--- config.mk ---
export PLATFORM = ihp-sg13g2
export DESIGN_NAME = branch_seq
export DESIGN_NICKNAME = d
export VERILOG_FILES = /design/src/rtl/branch_seq_pkg.sv /design/src/rtl/branch_seq_cond.sv /design/src/rtl/branch_seq.sv
export SDC_FILE = /design/constraint.sdc
export NUM_CORES = 1
export LEC_CHECK = 0
export BUFFER_PORTS_ARGS = -buffer_cell sg13g2_buf_2
export CAP_MARGIN = 20
export CORE_UTILIZATION = 52
export CTS_CLUSTER_DIAMETER = 40
export DETAILED_ROUTE_END_ITERATION = 10
export PLACE_DENSITY = 0.82
export SLEW_MARGIN = 20
export SYNTH_ARGS = -nofsm -noshare
export SYNTH_HDL_FRONTEND = slang
export SYNTH_SLANG_ARGS = --single-unit
--- constraint.sdc ---
create_clock -name clk -period 2 [get_ports clk]
set_input_delay 0.4 -clock clk [delete_from_list [all_inputs] [get_ports clk]]
set_output_delay 0.4 -clock clk [all_outputs]
set_load 0.05 [all_outputs]
--- src/rtl/branch_seq_pkg.sv ---
// Shared definitions for the branch sequencer: opcode encodings, FSM state
// encoding and default operand width.
package branch_seq_pkg;

  localparam int DATA_W_DEF = 32;

  localparam logic [3:0] OP_BLTZ     = 4'b0010;
  localparam logic [3:0] OP_BGEZ     = 4'b0011;
  localparam logic [3:0] OP_BEQ      = 4'b1000;
  localparam logic [3:0] OP_BEQ_ALT  = 4'b1001;
  localparam logic [3:0] OP_BNE      = 4'b1010;
  localparam logic [3:0] OP_BNE_ALT  = 4'b1011;
  localparam logic [3:0] OP_BLEZ     = 4'b1100;
  localparam logic [3:0] OP_BGTZ     = 4'b1110;

  typedef enum logic [1:0] {
    IDLE = 2'd0,
    CMP  = 2'd1,
    EVAL = 2'd2,
    DONE = 2'd3
  } state_t;

  // beq/bne are the only ops that compare against rt; all others compare to zero
  function automatic logic uses_rt(input logic [3:0] op);
    return (op[3:2] == 2'b10);
  endfunction

endpackage

--- src/rtl/branch_seq_cond.sv ---
// Combinational branch-condition evaluator: maps opcode plus the registered
// sign (si) and zero (ze) flags to a decision and a legality flag.
module branch_cond
  import branch_seq_pkg::*;
(
  input  logic [3:0] op,
  input  logic       si,
  input  logic       ze,
  output logic       cond,
  output logic       legal
);

  // Decode the opcode into the branch decision
  always_comb begin
    cond  = 1'b0;
    legal = 1'b1;
    case (op)
      OP_BLTZ:                cond = si;
      OP_BGEZ:                cond = ~si;
      OP_BEQ, OP_BEQ_ALT:     cond = ze;
      OP_BNE, OP_BNE_ALT:     cond = ~ze;
      OP_BLEZ:                cond = si | ze;
      OP_BGTZ:                cond = ~(si | ze);
      default:                legal = 1'b0;
    endcase
  end

endmodule

--- src/rtl/branch_seq.sv ---
// Multi-cycle branch sequencer: IDLE -> CMP -> EVAL -> DONE.
// Latches a branch request, compares rs against rt (or zero), computes the
// branch target and pulses the PC write strobe when the branch is taken.
// Optional statistics counters are enabled by defining BRANCH_SEQ_STATS_EN.
module branch_seq
  import branch_seq_pkg::*;
#(
  parameter int DATA_W = DATA_W_DEF
`ifdef BRANCH_SEQ_STATS_EN
  ,
  parameter int CNT_W  = 16
`endif
) (
  input  logic              clk,
  input  logic              rst_n,
  input  logic              start,
  input  logic              flush,
  input  logic [3:0]        op,
  input  logic [DATA_W-1:0] rs_val,
  input  logic [DATA_W-1:0] rt_val,
  input  logic [15:0]       imm,
  input  logic [DATA_W-1:0] pc_plus4,
`ifdef BRANCH_SEQ_STATS_EN
  input  logic              stat_clr,
  output logic [CNT_W-1:0]  stat_taken,
  output logic [CNT_W-1:0]  stat_not_taken,
`endif
  output logic              busy,
  output logic              done,
  output logic              taken,
  output logic [DATA_W-1:0] target,
  output logic              pc_we,
  output logic              illegal
);

  state_t            r_state;
  logic [3:0]        r_op;
  logic [DATA_W-1:0] r_rs;
  logic [DATA_W-1:0] r_rt;
  logic [15:0]       r_imm;
  logic [DATA_W-1:0] r_pc;
  logic              r_si;
  logic              r_ze;
  logic [DATA_W-1:0] r_target;
  logic              r_busy;
  logic              r_done;
  logic              r_taken;
  logic              r_pc_we;
  logic              r_illegal;

  logic [DATA_W-1:0] w_diff;
  logic [DATA_W-1:0] w_offset;
  logic [DATA_W-1:0] w_target;
  logic              w_cond;
  logic              w_legal;

  // Subtraction wraps modulo 2^DATA_W; only equality is taken from it
  assign w_diff   = r_rs - r_rt;
  // Word offset: sign-extend the 16-bit immediate and scale by 4
  assign w_offset = {{(DATA_W-18){r_imm[15]}}, r_imm, 2'b00};
  assign w_target = r_pc + w_offset;

  branch_cond u_cond (
    .op    (r_op),
    .si    (r_si),
    .ze    (r_ze),
    .cond  (w_cond),
    .legal (w_legal)
  );

  // Sequencer FSM with registered datapath and output strobes
  always_ff @(posedge clk or negedge rst_n) begin
    if (!rst_n) begin
      r_state   <= IDLE;
      r_op      <= '0;
      r_rs      <= '0;
      r_rt      <= '0;
      r_imm     <= '0;
      r_pc      <= '0;
      r_si      <= 1'b0;
      r_ze      <= 1'b0;
      r_target  <= '0;
      r_busy    <= 1'b0;
      r_done    <= 1'b0;
      r_taken   <= 1'b0;
      r_pc_we   <= 1'b0;
      r_illegal <= 1'b0;
    end else begin
      r_done    <= 1'b0;
      r_pc_we   <= 1'b0;
      r_illegal <= 1'b0;
      case (r_state)
        IDLE: begin
          if (start && !flush) begin
            r_op    <= op;
            r_rs    <= rs_val;
            r_rt    <= uses_rt(op) ? rt_val : '0;
            r_imm   <= imm;
            r_pc    <= pc_plus4;
            r_busy  <= 1'b1;
            r_state <= CMP;
          end
        end
        CMP: begin
          if (flush) begin
            r_busy  <= 1'b0;
            r_state <= IDLE;
          end else begin
            // Sign comes from rs itself, not from the difference
            r_si     <= r_rs[DATA_W-1];
            r_ze     <= (w_diff == '0);
            r_target <= w_target;
            r_state  <= EVAL;
          end
        end
        EVAL: begin
          if (flush) begin
            r_busy  <= 1'b0;
            r_state <= IDLE;
          end else begin
            r_taken   <= w_cond & w_legal;
            r_pc_we   <= w_cond & w_legal;
            r_illegal <= ~w_legal;
            r_done    <= 1'b1;
            r_state   <= DONE;
          end
        end
        DONE: begin
          // flush is ignored here: the PC write is already on its way out
          r_busy  <= 1'b0;
          r_state <= IDLE;
        end
        default: begin
          r_busy  <= 1'b0;
          r_state <= IDLE;
        end
      endcase
    end
  end

  assign busy    = r_busy;
  assign done    = r_done;
  assign taken   = r_taken;
  assign target  = r_target;
  assign pc_we   = r_pc_we;
  assign illegal = r_illegal;

`ifdef BRANCH_SEQ_STATS_EN
  logic [CNT_W-1:0] r_stat_taken;
  logic [CNT_W-1:0] r_stat_not_taken;

  // Saturating decision counters; clear has priority over an increment
  always_ff @(posedge clk or negedge rst_n) begin
    if (!rst_n) begin
      r_stat_taken     <= '0;
      r_stat_not_taken <= '0;
    end else if (stat_clr) begin
      r_stat_taken     <= '0;
      r_stat_not_taken <= '0;
    end else if (r_done && !r_illegal) begin
      if (r_taken) begin
        if (r_stat_taken != '1) r_stat_taken <= r_stat_taken + 1'b1;
      end else begin
        if (r_stat_not_taken != '1) r_stat_not_taken <= r_stat_not_taken + 1'b1;
      end
    end
  end

  assign stat_taken     = r_stat_taken;
  assign stat_not_taken = r_stat_not_taken;
`endif

endmodule

==> results of run 1 <==
## power by group through the flow
stage          sequential, mW  clock (mW)  combinational, mW
2_1_floorplan            6.42           0               2.47
3_3_place_gp             6.10           0               3.67
3_5_place_dp             6.14           0               3.77
4_1_cts                  6.11        3.46               4.08
5_1_grt                  6.21        3.62               4.63
6_report                 6.12        3.44               4.26
## registers in the layout, summed over array words and instances (netlist names)
signal / cells
pc_we: 1
done: 1
target: 32
illegal: 1
r_rs: 32
r_op: 4
r_state: 2
r_imm: 16
r_pc: 32
r_si: 1
busy: 1
taken: 1
r_rt: 32
r_ze: 1
## routing by layer
metal | GRT usage | up-vias
Metal1 | - | 4123
Metal4 | 0.00328 | 2
Metal2 | 0.266 | 3463
Metal5 | 0 | -
Metal3 | 0.143 | 193
## per-stage QoR
step | worst slack (ps) | instance area [um^2]
floorplan | 8.53 | 16100
global placement | -211 | 18100
detailed placement | -242 | 18100
CTS | -66.5 | 20100
global route | -469 | 20200
finish | -310 | 20200
## worst max-delay path, stage by stage (launching register included)
cell and delay (ps):
dfrbpq_2 220, buf_2 110, nor3_1 50, o21ai_1 170, o21ai_1 180, o21ai_1 150
nand4_1 200, o21ai_1 120, nand4_1 130, nand3_1 120, a21oi_2 90, nor2_2 120
buf_2 120, mux2_1 180, xnor2_1 130, o21ai_1 90
## layout by cell type (no fill, tap or decap), types with 3 or more instances in the layout
cell type and count:
xnor2_1 42, buf_4 3, a22oi_1 10, o21ai_1 115
nand3_1 10, buf_16 16, nor3_2 4, a21oi_2 5
mux2_1 104, buf_1 200, xor2_1 23, nor2_1 50
or2_2 3, nand2b_1 32, and2_1 13, nor3_1 18
dfrbpq_2 9, a221oi_1 11, nor4_1 9, nor2b_1 30
a21oi_1 29, nand3b_1 5, buf_8 35, or2_1 8
nand4_1 17, nand2_1 137, a21o_1 12, inv_1 39
dfrbpq_1 148, buf_2 171, nor4_2 5
## what timing repair did
item / in CTS / in global routing
setup buffers: 63 / 13
endpoints found under the setup margin: 15 / 22
hold buffers: 0 / 0
resized for setup: 9 / 15
pin swaps: 20 / 22
## area by class of cell
class	count	area [um^2]	area share
inverters	36	196	0.00971
clock inverters	3	16.3	0.000809
clock buffers	49	1500	0.0745
repair buffers	376	3090	0.153
multi-input cells	701	7660	0.380
flip-flops and latches	157	7710	0.382
## Yosys cell counts, drive strengths merged, types with 10 or more instances
library cell	n	share of area
a21oi	34	0.020
nor3	22	0.013
xnor2	42	0.038
nor2b	32	0.018
nand3	10	0.0056
nor4	14	0.011
xor2	23	0.021
nand4	17	0.011
or2	11	0.0065
mux2	105	0.12
nand2	138	0.062
and2	13	0.0073
inv	36	0.012
a22oi	10	0.0067
nor2	52	0.024
nand2b	32	0.018
buf	62	0.040
o21ai	115	0.065
a21o	12	0.0094
dfrbpq	157	0.48
a221oi	11	0.0099
## worst max path at each step
stage | endpoint | slack [ps] | cells past startpoint
finish | target[22] | -310 | 15
global route | target[18] | -470 | 15
CTS | target[18] | -70 | 14
detailed placement | r_ze | -240 | 14
global placement | r_ze | -210 | 14
floorplan | target[21] | 9 | 15
## cells by family after synthesis
kind of cell           synth area share
XOR/XNOR                         0.0585
AO/OA/AOI/OAI                     0.111
flip-flops                        0.477
buffers and inverters            0.0518
AND/OR/NAND/NOR                   0.184
multiplexers                      0.118
==> flow_summary.ini, run 1 <==
[cts]
cts.path.max_buffers = 3
cts_tree = built
h-tree-depth = 5
clkSlewWorstSetupHoldPaths_ps = 30
clk_latency_ps = 370
cts_root_buf = buf_8
cts.sinks = 157
cts_buffers = 49

[run_status]
violations = max-fanout violations, negative setup slack
status = complete, but fails checks

[sta]
drv_fanout = 1
final_max_slew_viol_count = 0
skew_ps = 9.81
rsz0062_at_grt = true
slew_headroom = 0.877
setup_tns_ps = -4300
final-setup-viol-count = 18
finalWorstSetupSlack_ps = -310
hold_viol_final = 0
tightestPinTransition_ps = 309
finalCriticalPeriod_ps = 2310
post-route-period-util = 1.16
whs_ps = 206
fmax_ghz = 0.433

[route]
dr_wl_metal4_um = 1260
avgViaCountPerCell = 5.89
dr.first_iter.drc_count = 543
wl_metal2_um = 18300
vias = 7781
wl_per_cell_um = 25.0
dr.max_layer_used = Metal5
first_pass_iters = 5
drc = 0
wl_metal3_um = 13500
wirelength_um = 33100
postRouteAntennaNets = 0

[cells_and_area]
stdcell_count = 1322
final_layout_size_suffix_gt1_frac = 0.194
syn2layout_area_growth_pct = 25.1
num-nets-final = 1441
post-route-util = 0.661
fill_cells = 1461
n_antenna_cell = 0

[floorplanning]
row_count = 46
start_util = 0.528
die_w_um = 211
die-area_mm2 = 0.0446
coreArea_mm2 = 0.0305
n_tap_cell = 0
die_h_um = 211
io_pins = 157

[yosys]
synth_warnings = 1
synthFlopType = dfrbpq_1
netlist_instances = 956
synth_area_mm2 = 0.0161
seq_area_frac_synth = 0.477
synth_seq_cells = 157
yosys.cell_types.count = 36
avgSynthCellArea_um2 = 16.9
syn_nets = 1076

[power]
leakagePower_nw = 799
pwr-share-seq = 0.443
power_density_mw_per_mm2 = 684
ir_worst_vdd_mv = 13.3
power_frac_clock = 0.249
power_switching_share = 0.285
internal-power_mw = 9.87
power.total_mw = 13.8
p_switching_mw = 3.94
combPwrFrac = 0.308

[setup_path]
reg2reg_to = target[22]
r2r_setup_slack_ps = -310
path_class = register to register
worstPathMaxFanout = 5
cp-startpoint = r_imm[5]
arrival_ps = 2550
cp.required_ps = 2240
setup.worst_path.end_class = register
rr_startpoint = r_imm[5]
worstSetupStartpointType = register
r2r_cells = 15

[flow_run]
max_cap_violations = 0

[global_routing]
grt_pass1_wl_um = 52100
track_usage = 0.0995
antenna_found_initial = 0
grt_start_max_net_pins = 17
grt_pass1_vias = 7955
overflow = 0

[worst_hold_path]
hold_path.class = primary input to register
hold-path-cell-count = 3
whs_endpoint = r_rt[21]
hp-start = rt_val[21]

[placement]
hpwlAfterDp_um = 24500
portBuffers = 156
dp.cells = 1204
gp_congestion = 0.540
(Power assumes the default switching activity.)
==> run 2, diff against run 1 <==
--- a/config.mk
+++ b/config.mk
@@ -6,7 +6,7 @@
 export NUM_CORES = 1
 export LEC_CHECK = 0
 export BUFFER_PORTS_ARGS = -buffer_cell sg13g2_buf_2
-export CAP_MARGIN = 20
+export CORE_ASPECT_RATIO = 0.75
 export CORE_UTILIZATION = 52
 export CTS_CLUSTER_DIAMETER = 40
 export DETAILED_ROUTE_END_ITERATION = 10
==> run 2 against run 1 <==
  * The flow still finishes with violations (max-fanout violations, negative setup slack)
  * Worst hold slack worse by 5.5 ps
  * Die area is 0.29% higher
  * Critical endpoint is now r_ze
  * Combinational power is 3% lower
  * Sequential cell count stayed put
  * Clock skew is 4.6 ps lower
==> flow_summary.ini, run 2 (synthesized netlist as in run 1, its figures left out) <==
[sta]
finalCriticalPeriod_ps = 2160
setup_tns_ps = -998
final_max_slew_viol_count = 0
whs_ps = 201
rsz0062_at_grt = true
final-setup-viol-count = 15
finalWorstSetupSlack_ps = -163
drv_fanout = 1
slew_headroom = 0.891
skew_ps = 5.26
post-route-period-util = 1.08
hold_viol_final = 0
tightestPinTransition_ps = 274
fmax_ghz = 0.462

[route]
dr.first_iter.drc_count = 354
vias = 7703
wl_per_cell_um = 25.2
drc = 0
postRouteAntennaNets = 0
avgViaCountPerCell = 5.99
wirelength_um = 32400
first_pass_iters = 4

[cts]
cts.path.max_buffers = 3
cts_root_buf = buf_8
cts_tree = built
h-tree-depth = 5
cts_hold_buffers = 0
cts.sinks = 157
clkSlewWorstSetupHoldPaths_ps = 30
cts_buffers = 49
clk_latency_ps = 360

[global_routing]
grt_start_max_net_pins = 17
grt_pass1_vias = 7988
overflow = 0
antenna_found_initial = 0
grt_pass1_wl_um = 51000
track_usage = 0.0948

[placement]
hpwlAfterDp_um = 25300
portBuffers = 156
dp.cells = 1212
gp_congestion = 0.515
post_dp_cell_area_mm2 = 0.0182

[floorplanning]
die-area_mm2 = 0.0447
die_h_um = 188
coreArea_mm2 = 0.0299
io_pins = 157
row_count = 39
start_util = 0.539
die_w_um = 238
n_tap_cell = 0

[setup_path]
crit_family = compound AO/OA/AOI/OAI gates
arrival_ps = 2400
r2r_setup_slack_ps = -160
worstSetupStartpointType = register
setup.worst_path.end_class = register
cp_num_buf_inv = 3
worstPathCellList = nand2b_1 > nand3b_1 > a221oi_1 > o21ai_1 > o21ai_1 > buf_1 > o21ai_1 > buf_2 > nor4_1 > nor4_2 > nand2_2 > buf_1 > nand2_1 > a221oi_1 > nor2b_1 > a22oi_1
worst_path_most_repeated_cell = o21ai_1
worst_path_max_delay_cell = a221oi_1
worstPathMaxFanout = 5
path_class = register to register
cp.required_ps = 2240
max_stage_delay_ps = 250

[cells_and_area]
finalInstanceArea_mm2 = 0.0200
mostFrequentLayoutCells = buf_2 (174), buf_1 (161), dfrbpq_1 (151)
stdcell_count = 1287
syn2layout_area_growth_pct = 23.8
fill_cells = 1400
n_antenna_cell = 0
num-nets-final = 1404
final_layout_size_suffix_gt1_frac = 0.197
layout_commonest_cell = buf_2

[run_status]
violations = max-fanout violations, negative setup slack
status = complete, but fails checks

[power]
power.total_mw = 13.7
leakagePower_nw = 778
p_switching_mw = 3.84
pwr-share-seq = 0.447
power_switching_share = 0.281
internal-power_mw = 9.84
power_density_mw_per_mm2 = 685
ir_worst_vdd_mv = 21.4
combPwrFrac = 0.301
power_frac_clock = 0.252

[worst_hold_path]
hold_path.class = primary input to register

[flow_run]
max_cap_violations = 0
run 2: cell types whose count changed in the layout (fill, tap and decap cells not counted), sizes merged:
cell and change:
buf -35
run 2: final timing paths:
check	from	to	cells past startpoint
worst max-delay path	r_rt[1]	r_ze	16
worst min-delay path	rt_val[4]	r_rt[4]	3
worst max register to register	r_rt[1]	r_ze	16
worst min register to register	target[8]	target[8]	2
max in group asynchronous	rst_n	r_rs[4]	4
min in group asynchronous	rst_n	r_state[1]	1
run 2: layer usage:
metal,GRT usage,wire [um]
Metal2,0.232,17100
Metal4,0.000973,896
Metal3,0.154,14400
Metal5,0,24
run 2: cell type report:
| class | instances | area (um^2) | share of cell area |
|---|---|---|---|
| Sequential cell | 157 | 7700 | 0.386 |
| Multi-Input combinational cell | 701 | 7640 | 0.382 |
| Clock inverter | 3 | 16.3 | 0.000817 |
| Clock buffer | 51 | 1520 | 0.0760 |
| Timing Repair Buffer | 339 | 2910 | 0.146 |
| Inverter | 36 | 196 | 0.00981 |
run 2: worst register-to-register path: cells and delay by family (launching register included):
kind,cells,stage delay (ps)
compound gates,6,880
simple gates,7,670
buf+inv,3,310
flops,1,190
run 2: through the flow:
stage / util / setup slack, ps
global placement: 0.607 / -266
floorplan: - / 8.53
finish: 0.667 / -163
global route: 0.667 / -336
detailed placement: 0.607 / -291
CTS: 0.662 / -104
run 2: power by group through the flow:
stage	Clock (mW)	Sequential (mW)	Combinational [mW]
floorplan	0	6.42	2.47
global placement	0	6.10	3.73
detailed placement	0	6.14	3.86
CTS	3.47	6.12	3.95
global route	3.63	6.22	4.47
finish	3.45	6.11	4.12
run 2: what timing repair did:
action | CTS | global route
setup buffers | 12 | 9
cloned | 0 | 0
setup endpoints to repair | 15 | 16
pin swaps | 25 | 17
resized for setup | 6 | 6
==> run 3, diff against run 2 <==
--- a/config.mk
+++ b/config.mk
@@ -7,10 +7,10 @@
 export LEC_CHECK = 0
 export BUFFER_PORTS_ARGS = -buffer_cell sg13g2_buf_2
 export CORE_ASPECT_RATIO = 0.75
-export CORE_UTILIZATION = 52
+export CORE_UTILIZATION = 30
 export CTS_CLUSTER_DIAMETER = 40
 export DETAILED_ROUTE_END_ITERATION = 10
-export PLACE_DENSITY = 0.82
+export PLACE_DENSITY = 0.53
 export SLEW_MARGIN = 20
 export SYNTH_ARGS = -nofsm -noshare
 export SYNTH_HDL_FRONTEND = slang
==> run 3 against run 2 <==
  * The flow still finishes with violations (max-fanout violations, negative setup slack)
  * Highest routed layer is now Metal4
  * Power is essentially flat
  * Critical path depth is 3 lower
  * Clock power up 1%
  * Worst hold slack lost 4.5 ps
  * Sequential cell count did not move
  * Largest power group unchanged
  * Fmax is 1.5% higher
  * Sequential power is essentially flat
  * Via count is 3.1% lower
==> flow_summary.ini, run 3 (synthesized netlist as in run 1, its figures left out) <==
[route]
drc = 0
wirelength_um = 34600
first_pass_iters = 4
avgViaCountPerCell = 5.66
dr.first_iter.drc_count = 349
postRouteAntennaNets = 0
vias = 7465
wl_per_cell_um = 26.2

[floorplanning]
io_pins = 157
die-area_mm2 = 0.0714
die_h_um = 236
n_tap_cell = 0
coreArea_mm2 = 0.0526
start_util = 0.307
die_w_um = 303
row_count = 52

[power]
ir_worst_vdd_mv = 9.90
power.total_mw = 13.7
leakagePower_nw = 2140
power_density_mw_per_mm2 = 678

[setup_path]
setup.worst_path.end_class = register
worstPathMaxFanout = 3
max_stage_delay_ps = 210
reg2reg_to = r_ze
cp-startpoint = r_rt[2]
arrival_ps = 2380
rr_startpoint = r_rt[2]
cp.required_ps = 2240
worstSetupStartpointType = register
r2r_cells = 13
path_class = register to register
r2r_setup_slack_ps = -130
worst_path_most_repeated_cell = o21ai_1
cp_num_buf_inv = 1
worst_path_max_delay_cell = o21ai_1
worstPathCellList = xor2_1 > nor3_2 > a221oi_1 > o21ai_1 > o21ai_1 > a21oi_2 > buf_2 > mux2_1 > o21ai_1 > nand4_1 > nor4_2 > nand4_1 > a22oi_1
crit_family = compound AO/OA/AOI/OAI gates

[global_routing]
track_usage = 0.0632
grt_pass1_vias = 7952
antenna_found_initial = 0
overflow = 0
grt_start_max_net_pins = 17
grt_pass1_wl_um = 52500

[sta]
post-route-period-util = 1.07
finalCriticalPeriod_ps = 2130
slew_headroom = 0.896
fmax_ghz = 0.469
tightestPinTransition_ps = 261
hold_viol_final = 0
drv_fanout = 1
skew_ps = 7.37
whs_ps = 196
final-setup-viol-count = 13
finalWorstSetupSlack_ps = -132
final_max_slew_viol_count = 0
rsz0062_at_grt = true

[flow_run]
max_cap_violations = 0

[cts]
cts_buffers = 49
h-tree-depth = 5
cts.sinks = 157
cts_hold_buffers = 0
clkSlewWorstSetupHoldPaths_ps = 30
cts.path.max_buffers = 3
cts_tree = built
clk_latency_ps = 380
cts_root_buf = buf_8

[cells_and_area]
layout_commonest_cell = buf_1
regArea_mm2 = 0.00771
syn2layout_area_growth_pct = 25.1
final_layout_size_suffix_gt1_frac = 0.194
num-nets-final = 1438
multi_input_area_mm2 = 0.00764
n_antenna_cell = 0
finalInstanceArea_mm2 = 0.0202
fill_cells = 3344
mostFrequentLayoutCells = buf_1 (195), buf_2 (171), dfrbpq_1 (148)

[placement]
hpwlAfterDp_um = 27800
place_ws_ps = -343
post_dp_cell_area_mm2 = 0.0185
gp_congestion = 0.495
portBuffers = 156

[run_status]
status = complete, but fails checks
violations = max-fanout violations, negative setup slack

[worst_hold_path]
hp-start = rt_val[24]
whs_endpoint = r_rt[24]
hold_path.class = primary input to register
hold-path-cell-count = 3
## run 3: cell types whose count changed in the layout (fill, tap and decap cells not counted), sizes merged
cell,change
buf,+33
## run 3: metal layers
layer   wire, um  share of wire  global-route usage  vias up
Metal1         -              -                   -     4104
Metal3     16800           0.49               0.113       58
Metal5         0              0                   0        -
Metal4       267         0.0077                   0        0
Metal2     17500           0.51               0.142     3303
## run 3: worst max path at each step
stage / depth (start not counted) / end / slack (ps)
6_report: 13 / r_ze / -130
2_1_floorplan: 15 / target[21] / 9
3_5_place_dp: 15 / r_ze / -340
3_3_place_gp: 15 / r_ze / -310
4_1_cts: 13 / r_ze / -130
5_1_grt: 13 / r_ze / -330
## run 3: layout make-up
type,count,share of cell area
clock inverter,3,0.000809
clock buffer,50,0.0749
timing repair buffer,373,0.154
inverter,36,0.00971
sequential,157,0.382
multi-input combinational,701,0.378
## run 3: timing repair
item	in CTS	in global routing
setup buffers	8	7
gates resized for setup	9	6
setup endpoints to repair	16	16
endpoints found under the hold margin	0	0
pin swaps	17	24
## run 3: worst register-to-register path: cells and delay by family, from the launching register on
| family | cells | stage delay [ps] |
|---|---|---|
| and+or+nand+nor | 4 | 580 |
| xor gates and xnor gates | 1 | 120 |
| DFF | 1 | 190 |
| AOI/OAI and AO/OA | 6 | 870 |
| muxes | 1 | 120 |
| buffers and inverters | 1 | 100 |
## run 3: through the flow
step                instances  TNS [ps]   util
finish                   1320      -468  0.384
global route             1320     -4110  0.384
CTS                      1313      -847  0.382
detailed placement       1252     -2220  0.352
global placement         1252     -1080  0.352
floorplan                 956         0      -
## run 3: report_power, final
| group | total [mW] | switching (mW) | internal (mW) |
|---|---|---|---|
| registers | 6.08 | 0.545 | 5.54 |
| clock network | 3.50 | 1.12 | 2.38 |
| logic | 4.09 | 2.19 | 1.90 |
| total | 13.7 | 3.85 | 9.82 |
